`src/rtl/forward_select_gen_if.sv`:
```
// Operand-mux select interface between the hazard controller and the
// ID/EX datapath.
//   master : the forwarding controller (drives selects, stall, count)
//   slave  : the datapath side (drives ID fields and freeze)
// Signals:
//   freeze               global pipeline hold
//   id_valid/id_rs/id_rt/id_dst/id_reg_write/id_mem_read  ID-stage decode
//   fwd_a_sel/fwd_b_sel  registered EX operand mux selects
//   stall                combinational load-use stall request
//   stall_count          saturating count of stall cycles
interface forward_select_gen_if #(
  parameter int STALL_CNT_W = 16
);
  logic                   freeze;
  logic                   id_valid;
  logic [4:0]             id_rs;
  logic [4:0]             id_rt;
  logic [4:0]             id_dst;
  logic                   id_reg_write;
  logic                   id_mem_read;
  logic [1:0]             fwd_a_sel;
  logic [1:0]             fwd_b_sel;
  logic                   stall;
  logic [STALL_CNT_W-1:0] stall_count;

  modport master (
    input  freeze, id_valid, id_rs, id_rt, id_dst, id_reg_write, id_mem_read,
    output fwd_a_sel, fwd_b_sel, stall, stall_count
  );

  modport slave (
    output freeze, id_valid, id_rs, id_rt, id_dst, id_reg_write, id_mem_read,
    input  fwd_a_sel, fwd_b_sel, stall, stall_count
  );
endinterface

```
`src/rtl/forward_select_gen.sv`:
```
// Forwarding and load-use hazard controller for a 5-stage MIPS pipeline.
// Tracks dst/we/load flags of the instructions in EX, MEM and WB and
// produces registered 2-bit operand mux selects for the instruction in EX
// (00 regfile, 01 MEM/WB result, 10 EX/MEM result) plus a combinational
// load-use stall request.
// Ports:
//   clk    rising-edge clock
//   rst_n  asynchronous active-low reset
//   bus    forward_select_gen_if.master (ID fields, freeze in; selects,
//          stall, stall_count out)
module forward_select_gen #(
  parameter int STALL_CNT_W = 16
) (
  input logic                  clk,
  input logic                  rst_n,
  forward_select_gen_if.master bus
);

  logic                   r_ex_valid;
  logic [4:0]             r_ex_rs;
  logic [4:0]             r_ex_rt;
  logic [4:0]             r_ex_dst;
  logic                   r_ex_we;
  logic                   r_ex_mr;
  logic [4:0]             r_mem_dst;
  logic                   r_mem_we;
  logic [4:0]             r_wb_dst;
  logic                   r_wb_we;
  logic [1:0]             r_fwd_a_sel;
  logic [1:0]             r_fwd_b_sel;
  logic [STALL_CNT_W-1:0] r_stall_count;

  logic                   w_stall;
  logic [1:0]             w_next_a;
  logic [1:0]             w_next_b;
  logic                   w_unused_tracking;

  // EX producer beats MEM producer: it is the more recent write of r.
  function automatic logic [1:0] sel_for(input logic [4:0] r);
    if (r == 5'd0)
      return 2'b00;
    if (r_ex_valid && r_ex_we && (r_ex_dst == r))
      return 2'b10;
    if (r_mem_we && (r_mem_dst == r))
      return 2'b01;
    return 2'b00;
  endfunction

  assign w_next_a = sel_for(bus.id_rs);
  assign w_next_b = sel_for(bus.id_rt);

  assign w_stall = bus.id_valid & r_ex_valid & r_ex_mr & r_ex_we &
                   (r_ex_dst != 5'd0) &
                   ((r_ex_dst == bus.id_rs) | (r_ex_dst == bus.id_rt));

  // WB and the EX source fields are kept for pipeline tracking only.
  assign w_unused_tracking = ^{r_ex_rs, r_ex_rt, r_wb_dst, r_wb_we};

  always_ff @(posedge clk or negedge rst_n) begin
    if (!rst_n) begin
      r_ex_valid    <= 1'b0;
      r_ex_rs       <= '0;
      r_ex_rt       <= '0;
      r_ex_dst      <= '0;
      r_ex_we       <= 1'b0;
      r_ex_mr       <= 1'b0;
      r_mem_dst     <= '0;
      r_mem_we      <= 1'b0;
      r_wb_dst      <= '0;
      r_wb_we       <= 1'b0;
      r_fwd_a_sel   <= 2'b00;
      r_fwd_b_sel   <= 2'b00;
      r_stall_count <= '0;
    end else if (!bus.freeze) begin
      // An invalid EX slot must not become a MEM producer.
      r_mem_dst <= r_ex_dst;
      r_mem_we  <= r_ex_we & r_ex_valid;
      r_wb_dst  <= r_mem_dst;
      r_wb_we   <= r_mem_we;
      if (w_stall) begin
        r_ex_valid  <= 1'b0;
        r_ex_we     <= 1'b0;
        r_ex_mr     <= 1'b0;
        r_fwd_a_sel <= 2'b00;
        r_fwd_b_sel <= 2'b00;
        if (r_stall_count != '1)
          r_stall_count <= r_stall_count + STALL_CNT_W'(1);
      end else begin
        r_ex_valid  <= bus.id_valid;
        r_ex_rs     <= bus.id_rs;
        r_ex_rt     <= bus.id_rt;
        r_ex_dst    <= bus.id_dst;
        r_ex_we     <= bus.id_reg_write;
        r_ex_mr     <= bus.id_mem_read;
        r_fwd_a_sel <= w_next_a;
        r_fwd_b_sel <= w_next_b;
      end
    end
  end

  assign bus.fwd_a_sel   = r_fwd_a_sel;
  assign bus.fwd_b_sel   = r_fwd_b_sel;
  assign bus.stall       = w_stall;
  assign bus.stall_count = r_stall_count;

endmodule

```
`src/flat_wrapper.sv`:
```
// flat-port wrapper written by rule: the top's interface ports become plain ports
module forward_select_gen_flat 
#(
  parameter int STALL_CNT_W = 16
)
  (clk, rst_n, bus_freeze, bus_id_valid, bus_id_rs, bus_id_rt, bus_id_dst, bus_id_reg_write, bus_id_mem_read, bus_fwd_a_sel, bus_fwd_b_sel, bus_stall, bus_stall_count);
  forward_select_gen_if #(.STALL_CNT_W(STALL_CNT_W)) bus_i ();
  input logic clk;
  input logic rst_n;
  input wire logic [$bits(bus_i.freeze)-1:0] bus_freeze;
  input wire logic [$bits(bus_i.id_valid)-1:0] bus_id_valid;
  input wire logic [$bits(bus_i.id_rs)-1:0] bus_id_rs;
  input wire logic [$bits(bus_i.id_rt)-1:0] bus_id_rt;
  input wire logic [$bits(bus_i.id_dst)-1:0] bus_id_dst;
  input wire logic [$bits(bus_i.id_reg_write)-1:0] bus_id_reg_write;
  input wire logic [$bits(bus_i.id_mem_read)-1:0] bus_id_mem_read;
  output wire logic [$bits(bus_i.fwd_a_sel)-1:0] bus_fwd_a_sel;
  output wire logic [$bits(bus_i.fwd_b_sel)-1:0] bus_fwd_b_sel;
  output wire logic [$bits(bus_i.stall)-1:0] bus_stall;
  output wire logic [$bits(bus_i.stall_count)-1:0] bus_stall_count;
  assign bus_i.freeze = bus_freeze;
  assign bus_i.id_valid = bus_id_valid;
  assign bus_i.id_rs = bus_id_rs;
  assign bus_i.id_rt = bus_id_rt;
  assign bus_i.id_dst = bus_id_dst;
  assign bus_i.id_reg_write = bus_id_reg_write;
  assign bus_i.id_mem_read = bus_id_mem_read;
  assign bus_fwd_a_sel = bus_i.fwd_a_sel;
  assign bus_fwd_b_sel = bus_i.fwd_b_sel;
  assign bus_stall = bus_i.stall;
  assign bus_stall_count = bus_i.stall_count;
  forward_select_gen #(.STALL_CNT_W(STALL_CNT_W)) u_core (.clk(clk), .rst_n(rst_n), .bus(bus_i));
endmodule
```
`config.mk`:
```
export PLATFORM = asap7
export DESIGN_NAME = forward_select_gen_flat
export DESIGN_NICKNAME = d
export VERILOG_FILES = /design/src/rtl/forward_select_gen_if.sv /design/src/rtl/forward_select_gen.sv /design/src/flat_wrapper.sv
export SDC_FILE = /design/constraint.sdc
export NUM_CORES = 1
export LEC_CHECK = 0
export ABC_AREA = 0
export BUFFER_PORTS_ARGS = -buffer_cell BUFx4_ASAP7_75t_R
export CORE_ASPECT_RATIO = 0.5
export CORE_MARGIN = 1
export CORE_UTILIZATION = 55
export CORNER = BC
export DETAILED_ROUTE_END_ITERATION = 10
export PLACE_DENSITY = 0.8
export SLEW_MARGIN = 20
export SYNTH_ARGS = -nofsm -noshare
export SYNTH_HDL_FRONTEND = slang
export SYNTH_SLANG_ARGS = --single-unit
```
`constraint.sdc`:
```
# times in ps, capacitances in fF
create_clock -name clk -period 610 [get_ports clk]
set_clock_uncertainty 15 [all_clocks]
set_input_delay 61 -clock clk [delete_from_list [all_inputs] [get_ports clk]]
set_output_delay 61 -clock clk [all_outputs]
set_load 1 [all_outputs]
```
# After elaboration in Yosys (flattened, before gate mapping)
# Index checks and enable logic that the tools add are counted.
# classes
n_addsub	1
eq_ne	5
n_mux	29
n_bitwise	9
reduce_logical	10
# ops
op	count
2-to-1 mux 2 bit	14
equality test 5 bit	4
adder 16 x 1 -> 16 bit (second input constant)	1
inequality test 16 bit (second input constant)	1
2-to-1 mux 1 bit	15
logical NOT 5 bit	2
AND 1 bit	6
logical AND 1 bit	5
nonzero test 5 bit	1
AND reduction 3 bit	1
NOT 1 bit	2
AND reduction 2 bit	1
OR 1 bit	1
# totals
register_bits	34
input_bits	21
out_inout_bits	21
wordCells	63

# Longest topological paths before layout
# Gate-level depths: netlist of run 1.
# logic_depth
word_depth	10
depth_mapped	7
depth_no_buf	5

# Least setup slack after synthesis of run 1
# OpenSTA, ideal clock, no wires.
# synth_path
path_type	input to register
startpoint	in bus_id_rt[4]
endpoint	reg u_core.r_stall_count[3] (netlist: u_core.bus.stall_count[3])
setup_time_ps	14.7
arrival_ps	208.2
t_required_ps	580.3
slack_ps	372.1
path_stages	6
n_path_buf	1
cell_sequence	XNOR2x2 > OR5x1 > AOI21x1 > BUFx2 > AND4x1 > XNOR2x2
# synth_via
elab_chain_len	4
# synth_rtl
item	line_no	text
start, declared	flat_wrapper.sv:13	input wire logic [$bits(bus_i.id_rt)-1:0] bus_id_rt;
equality test 5 bit	forward_select_gen.sv:54	((r_ex_dst == bus.id_rs) | (r_ex_dst == bus.id_rt));
OR 1 bit	forward_select_gen.sv:54	
AND 1 bit	forward_select_gen.sv:53	(r_ex_dst != 5'd0) &
AND reduction 3 bit (no source line)	n/a	
end signal, assigned	forward_select_gen.sv:87	r_stall_count <= r_stall_count + STALL_CNT_W'(1);
end, declared	forward_select_gen.sv:31	logic [STALL_CNT_W-1:0] r_stall_count;
# Every way passes these cells.
# A chain may end at the register's enable or synchronous reset.

# Worst setup path in the final report of run 1
# layout_path
startpoint	reg u_core.r_ex_dst[4]
endpoint	out bus_stall
# layout_via
elab_chain_len	3
word_cells_on_any_way	6
cone_classes	eq/ne (2); bitwise (3); reduce/logical (1)
# layout_rtl
item	line_no	text
start, declared	forward_select_gen.sv:22	logic [4:0] r_ex_dst;
start signal, assigned	forward_select_gen.sv:92	r_ex_dst <= bus.id_dst;
equality test 5 bit / nonzero test 5 bit (equally long branches)	forward_select_gen.sv:54, forward_select_gen.sv:53	
OR 1 bit / AND 1 bit (equally long branches)	forward_select_gen.sv:54, forward_select_gen.sv:52	
AND 1 bit (*)	forward_select_gen.sv:53	
end, declared	flat_wrapper.sv:19	output wire logic [$bits(bus_i.stall)-1:0] bus_stall;
# Every way passes the cells marked *; elsewhere a longest branch is shown, timed or not.

==> out/qor.yml, run 1 <==
critical_path:
  crit_fanout: 23
  cp_data_required_time_ps: 534
  critical_path_arrival_ps: 266
  worstSetupPathType: "reg2out"
  endpoint_kind: "output pin"
  start_kind: "flop"
  ff2ff_path_depth: 5
timing:
  finalSetupViolCount: 0
  grt_setup_unrepaired: "false"
  maxSlewViolCount: 0
  hold_violations: 0
  fmax_mhz: 2920
  fin_crit_ps: 342
  holdWs_ps: 15.6
  finalCritPeriodShare_pct: 56.1
  tightest_slew_ps: 128
  fin_tns_setup_ps: 0
  max-slew-margin-rel_pct: 60.2
drt:
  dr_total_vias: 1931
  wl_per_cell_um: 1.77
  viasPerCell: 6.44
  ant_nets: 0
  route.detailed.drc: 0
  drt-initial-drc-count: 33
  totalWireLength_um: 530
  drt_first_pass_iters: 2
cts:
  cts_setup_buffers: 0
  clk_pin_slew_worst_paths_ps: 25
  clock_latency_ps: 38
  cts_made_buffers: 5
  htreeDepth: 2
  ctsResizeCount: 0
  clk_path_buf_depth: 2
  cts_sinks: 34
  cts_root_buf: "BUFx2"
  holdBufCountCts: 0
  cts_tree: "built"
min_path:
  worst_hold_path_type: "in2async"
placed_design:
  place_area_um2: 34.8
  dp_hpwl_um: 399
  numPortBuffers: 41
  gp_congestion: 0.541
final_layout:
  area_delta_synth_final_pct: 23.8
  utilization_pct: 72.2
  fin_nets: 284
  antenna_cells: 0
  postLayoutCellArea_um2: 35.6
  drive_gt1_share_pct: 36.4
yosys:
  ys_types: 27
  synth_area_per_cell_um2: 0.151
  yosysTopAreaCellShare_pct: 44.8
  synth-async-reset-ratio_pct: 100
  synth_flop_cell: "DFFASRHQNx1"
  synth_seq_cells: 34
  synth_most_common_cell: "INVx1"
  syn_inst: 190
  yosys-top-cells-count: "INVx1 (36), DFFASRHQNx1 (34), XNOR2x2 (16)"
  synth_area_um2: 28.8
  yosysTopAreaCell: "DFFASRHQNx1"
  yosys_warnings: 1
  synth_seq_area_share_pct: 44.8
  yosys-top-cells-area: "DFFASRHQNx1 (45%), XNOR2x2 (8.9%), XOR2x2 (5.6%)"
grt:
  grt_usage_pct: 8.08
  grt_pass1_wl_um: 901
  grt_overflow: 0
  grt_max_degree: 35
  grt_pass1_vias: 1919
floorplanning:
  io-pin-count: 42
  rows: 18
  fp.dieW_um: 12.2
  core_um2: 49.3
  initial_core_util_pct: 58.3
  dieArea_um2: 87.0
  die_h_um: 7.12
power_and_ir_drop:
  power_mw: 0.174
  vdd_drop_max_v: 0.00193
  p_leak_nw: 22.1
  power_density_nw_per_um2: 4890
job:
  maxCapViolations: 0
outcome:
  status: "finished clean"
## area by class of cell
class / count / area (µm²)
timing repair buffer: 41 / 4.18
clock buffer: 8 / 0.846
multi-input combinational: 111 / 13.6
tie: 34 / 1.49
tap: 36 / 1.05
inverter: 36 / 1.57
sequential: 34 / 12.9
fill: 262 / 13.7
## layer usage
layer  wire, µm  track usage (%)  up-vias  share of wire (%)
M7            0                0        -                  0
M6            0                0        0                  0
M5           22             2.60        0                4.2
M4           51             2.86       21                9.6
M3          251             15.7      128                 47
M2          205             18.4     1057                 39
M1            -                -      725                  -
## cells by family (layout without fill, tap and decap cells)
group           Yosys count  after routing  share of synthesized area (%)
compound gates           21             21                           8.41
xor+xnor                 35             35                           20.0
buf+inv                  44             85                           7.85
flops                    34             34                           44.8
other cells               1             34                          0.152
simple gates             55             55                           18.8
## flip-flops by register name (all words and copies together), names as in the netlist
register                count
u_core.bus.fwd_a_sel        2
u_core.bus.fwd_b_sel        2
u_core.bus.stall_count     16
u_core.r_ex_dst             5
u_core.r_ex_mr              1
u_core.r_ex_valid           1
u_core.r_ex_we              1
u_core.r_mem_dst            5
u_core.r_mem_we             1
## where the power goes
group | switching (mW) | internal, mW | leakage, nW
clock | 0.0275 | 0.0315 | 0.641
combinational | 0.0160 | 0.0226 | 17.4
sequential | 0.00540 | 0.0710 | 4.11
## final timing paths
kind / from / endpoint / slack [ps]
min in group clk: u_core.r_mem_we / u_core.r_mem_we / 23
max in group asynchronous: rst_n / u_core.bus.stall_count[6] / 546
worst min-delay path: rst_n / u_core.r_mem_dst[4] / 16
worst max register to register: u_core.r_ex_dst[4] / u_core.bus.fwd_b_sel[0] / 320
worst min register to register: u_core.r_mem_we / u_core.r_mem_we / 23
worst max-delay path: u_core.r_ex_dst[4] / bus_stall / 268
## stage by stage
stage                     setup slack [ps]  std cells
after floorplan                        372        223
after global placement                 298        292
after detailed placement               298        292
after CTS                              274        300
after global routing                   262        300
final                                  268        300
## worst max-delay path: stages (launching register included)
cell and delay (ps):
DFFASRHQNx1 57, XNOR2x2 30, OR5x1 38, AOI21x1 52
BUFx4 38
## placed cells by master (no fill, tap or decap), drive strengths merged
master	Yosys	final
AND3	11	11
AND4	9	9
AND5	1	1
AO21	1	1
AO22	3	3
AO32	4	4
AOI21	1	1
BUF	8	49
DFFASRHQN	34	34
INV	36	36
NAND2	6	6
NOR2	6	6
NOR3	1	1
OA21	10	10
OA31	1	1
OAI21	1	1
OR2	1	1
OR3	10	10
OR4	3	3
OR5	7	7
TIEHI	1	34
XNOR2	25	25
XOR2	10	10
No activity file was read; power rests on OpenSTA's default activity.
==> run 2, diff against run 1 <==
clock period = 328 ps   (was 610 ps; I/O delays follow)
==> run 2 against run 1 <==
Effect of this change:
- count of clock-buffer cells in the layout stayed put
- first-iteration DRC count is 55% higher
- register-to-register slack worse by 240 ps
- final cell count is 2.0% higher
- wire length is 1.5% lower
- total power is 87% higher
- combinational power is 89% higher
- worst hold slack worse by 8.2 ps
- worst setup slack worse by 220 ps
- non-clock buffer count is 6 higher
- critical path type unchanged
- largest cell class unchanged
- largest power group unchanged
==> out/qor.yml, run 2 (synthesized netlist as in run 1, its figures left out) <==
drt:
  wl_m2_um: 208
  totalWireLength_um: 522
  wl_m4_um: 47
  m3_length_um: 246
  viasPerCell: 6.52
  drt_first_pass_iters: 3
  wl_per_cell_um: 1.71
  dr.max_layer_used: "M5"
  drt-initial-drc-count: 51
  dr_total_vias: 1994
  ant_nets: 0
  route.detailed.drc: 0
timing:
  hold_violations: 0
  maxSlewViolCount: 0
  tightest_slew_ps: 65.7
  grt_setup_unrepaired: "false"
  finalSetupViolCount: 0
  fin_tns_setup_ps: 0
  fmax_mhz: 3590
  max-slew-margin-rel_pct: 79.5
  finalCritPeriodShare_pct: 84.8
  fin_crit_ps: 278
cts:
  htreeDepth: 2
  ctsResizeCount: 0
  cts_root_buf: "BUFx2"
  cts_tree: "built"
  cts_made_buffers: 5
  holdBufCountCts: 4
  clk_path_buf_depth: 2
  clock_latency_ps: 38
  cts_sinks: 34
  clk_pin_slew_worst_paths_ps: 23
  cts_setup_buffers: 0
final_layout:
  antenna_cells: 0
  nFillCells: 252
  fin_nets: 290
  layout_common_cells: "BUFx4 (41), INVx1 (36), DFFASRHQNx1 (34), TIEHIx1 (34), XNOR2x2 (16)"
  drive_gt1_share_pct: 37.8
  postLayoutCellArea_um2: 36.1
  final_common_cell: "BUFx4"
  largest_reg_flops: 16
  area_delta_synth_final_pct: 25.3
floorplanning:
  rows: 18
  die_h_um: 7.12
  fp.dieW_um: 12.2
  io-pin-count: 42
  initial_core_util_pct: 58.3
  dieArea_um2: 87.0
  core_um2: 49.3
power_and_ir_drop:
  power_density_nw_per_um2: 9040
  p_leak_nw: 22.5
  vdd_drop_max_v: 0.00366
grt:
  grt_usage_pct: 7.81
  grt_pass1_wl_um: 880
  grt_max_degree: 35
  grt_pass1_vias: 1956
  grt_overflow: 0
placed_design:
  gp_congestion: 0.500
  numPortBuffers: 41
  dp_hpwl_um: 391
  place_area_um2: 34.9
critical_path:
  worstSetupPathType: "reg2out"
  endpoint_kind: "output pin"
  cp_data_required_time_ps: 280
  start_kind: "flop"
  critical_path_arrival_ps: 230
  crit_fanout: 23
min_path:
  worst_hold_path_type: "in2reg"
job:
  maxCapViolations: 0
outcome:
  status: "finished clean"
[run 2: changes by cell type in the layout (fill, tap and decap cells not counted)]
cell,before,now
BUFx2,6,11
BUFx3,0,1
[run 2: final cells by class]
class	count	area [µm²]	share of cell area, %
tap	36	1.05	2.91
clock buffer	8	0.846	2.34
sequential	34	12.9	35.7
inverter	36	1.57	4.37
tie	34	1.49	4.12
multi-input combinational	111	13.6	37.7
timing repair buffer	47	4.64	12.9
[run 2: report_power, final]
part	leakage [nW]	switching [mW]	internal, mW
combinational	17.7	0.0298	0.0431
sequential	4.11	0.00961	0.132
clock	0.641	0.0530	0.0586
total	22.5	0.0924	0.234
[run 2: stage by stage]
step           util [%]  std cells  hold slack, ps  power (mW)  worst slack [ps]
6_report           73.1        306            7.43       0.326              49.8
5_1_grt            73.1        306            5.77       0.335              42.3
4_1_cts            73.0        305           0.141       0.326              51.4
3_5_place_dp       70.7        293            24.0       0.217              81.4
3_3_place_gp       70.7        293            23.4       0.216              85.0
2_1_floorplan         -        223           0.897       0.199              91.2
[run 2: final timing paths]
check | slack, ps | startpoint | depth (start not counted) | endpoint
max reg2reg | 77 | u_core.bus.stall_count[1] | 5 | u_core.bus.stall_count[7]
max | 50 | u_core.r_ex_dst[4] | 5 | bus_stall
min | 7 | bus_id_mem_read | 3 | u_core.r_ex_mr
min in group asynchronous | 10 | rst_n | 3 | u_core.r_mem_dst[4]
max in group asynchronous | 270 | rst_n | 3 | u_core.bus.stall_count[9]
min reg2reg | 25 | u_core.r_mem_we | 1 | u_core.r_mem_we
[run 2: worst max-delay path: stages (launching register included)]
cell	delay (ps)
DFFASRHQNx1	54
XNOR2x2	29
OR5x1	38
AOI21x1	11
BUFx3	27
BUFx4	27
[run 2: metal layers]
metal | global-route usage, % | vias to the layer above
M7 | 0 | -
M6 | 0 | 0
M5 | 2.55 | 0
M4 | 2.72 | 23
M3 | 15.0 | 122
M2 | 18.1 | 1114
M1 | - | 735
==> run 3, diff against run 2 <==
clock period = 260 ps   (was 328 ps; I/O delays follow)
==> run 3 against run 2 <==
Effect of this change:
- first-iteration DRC count down 22%
- worst setup slack got worse by 42 ps
- sequential power is 26% higher
- utilization rose by 1.2 points
- largest power group unchanged
- final area grew 1.7%
- via count grew 1.8%
- sequential cell count unchanged
- count of clock-buffer cells in the layout decreased by 1
==> out/qor.yml, run 3 (synthesized netlist as in run 1, its figures left out) <==
timing:
  worst_slack_ps: 7.55
  fin_tns_setup_ps: 0
  tightest_slew_ps: 120
  fmax_mhz: 3960
  finalSetupViolCount: 0
  max-slew-margin-rel_pct: 62.6
  hold_violations: 0
  fin_crit_ps: 252
  finalCritPeriodShare_pct: 97.1
  holdWs_ps: 3.04
  maxSlewViolCount: 0
final_layout:
  antenna_cells: 0
  ff_latch_area_um2: 12.9
  final_common_cell: "BUFx4"
  area_delta_synth_final_pct: 27.5
  fin_nets: 300
  stdcell_count: 316
  utilization_pct: 74.3
  nFillCells: 253
  largest_reg_flops: 16
  postLayoutCellArea_um2: 36.7
  layout_common_cells: "BUFx4 (41), INVx1 (36), DFFASRHQNx1 (34), TIEHIx1 (34)"
  drive_gt1_share_pct: 40.0
  multi_input_area_um2: 13.6
floorplanning:
  dieArea_um2: 87.0
  fp.dieW_um: 12.2
  io-pin-count: 42
  initial_core_util_pct: 58.3
  rows: 18
  core_um2: 49.3
  die_h_um: 7.12
placed_design:
  place_inst: 295
  gp_congestion: 0.495
  dp_hpwl_um: 400
  post-place-ws_ps: 27.4
  place_area_um2: 35.1
  numPortBuffers: 41
drt:
  viasPerCell: 6.42
  ant_nets: 0
  wl_m4_um: 64
  wl_per_cell_um: 1.75
  drt-initial-drc-count: 40
  dr_total_vias: 2030
  totalWireLength_um: 553
  route.detailed.drc: 0
  drt_first_pass_iters: 3
  m3_length_um: 264
  wl_m2_um: 196
outcome:
  status: "finished clean"
critical_path:
  worstSetupPathType: "reg2out"
  endpoint_kind: "output pin"
  critical_path_arrival_ps: 211
  crit_fanout: 8
  start_kind: "flop"
  cp_data_required_time_ps: 219
job:
  maxCapViolations: 0
min_path:
  worst_hold_path_type: "in2reg"
power_and_ir_drop:
  power_density_nw_per_um2: 10300
  power_mw: 0.377
  p_leak_nw: 23.1
  vdd_drop_max_v: 0.00398
grt:
  grt_max_degree: 35
  grt_pass1_wl_um: 907
  grt_usage_pct: 8.21
  grt_overflow: 0
  grt_pass1_vias: 2016
cts:
  ctsResizeCount: 0
  cts_made_buffers: 5
  clk_path_buf_depth: 2
  clock_latency_ps: 38
  cts_root_buf: "BUFx2"
  cts_sinks: 34
  clk_pin_slew_worst_paths_ps: 23
  htreeDepth: 2
  cts_tree: "built"
-- run 3: cell types whose count changed in the layout (fill, tap and decap cells not counted), sizes merged --
cell / delta
INV: +1
BUF: +9
-- run 3: final timing paths --
kind | cells past startpoint | to | slack, ps | from
max | 5 | bus_stall | 8 | u_core.r_ex_dst[4]
min | 2 | u_core.r_ex_mr | 3 | bus_freeze
max reg2reg | 7 | u_core.bus.stall_count[12] | 10 | u_core.r_ex_dst[4]
min reg2reg | 1 | u_core.r_mem_we | 24 | u_core.r_mem_we
max in group asynchronous | 3 | u_core.bus.stall_count[5] | 188 | rst_n
min in group asynchronous | 3 | u_core.bus.fwd_a_sel[0] | 12 | rst_n
-- run 3: routing by layer --
metal	global-route usage [%]	part of all wire, %	vias to the layer above
M7	0	0	-
M6	0	0	0
M5	3.70	4.9	0
M4	2.76	12	28
M3	16.8	48	154
M2	17.0	35	1092
M1	-	-	756
-- run 3: worst max-delay path, stage by stage, from the launching register on --
cell and delay [ps]:
DFFASRHQNx1 55, XNOR2x2 29, OR5x1 37, AOI21x1 15, BUFx6f 17, BUFx4 18
-- run 3: area by class of cell --
cell class              count  share of cell area, %
multi-input cells         111                   37.0
inverters                  36                   4.29
flip-flops and latches     34                   35.1
clock buffers               7                   1.39
tie cells                  34                   4.05
clock inverters             1                  0.199
repair buffers             57                   15.0
well taps                  36                   2.86
-- run 3: power breakdown --
part	switching, mW	internal [mW]
Sequential	0.0121	0.167
Combinational	0.0383	0.0561
Clock	0.0657	0.0376
-- run 3: repair_timing --
item	CTS	global route
setup endpoints to repair	1	1
hold buffers	7	1
pin swaps	0	2
endpoints found under the hold margin	37	1
cloned	1	0
setup buffers	0	4
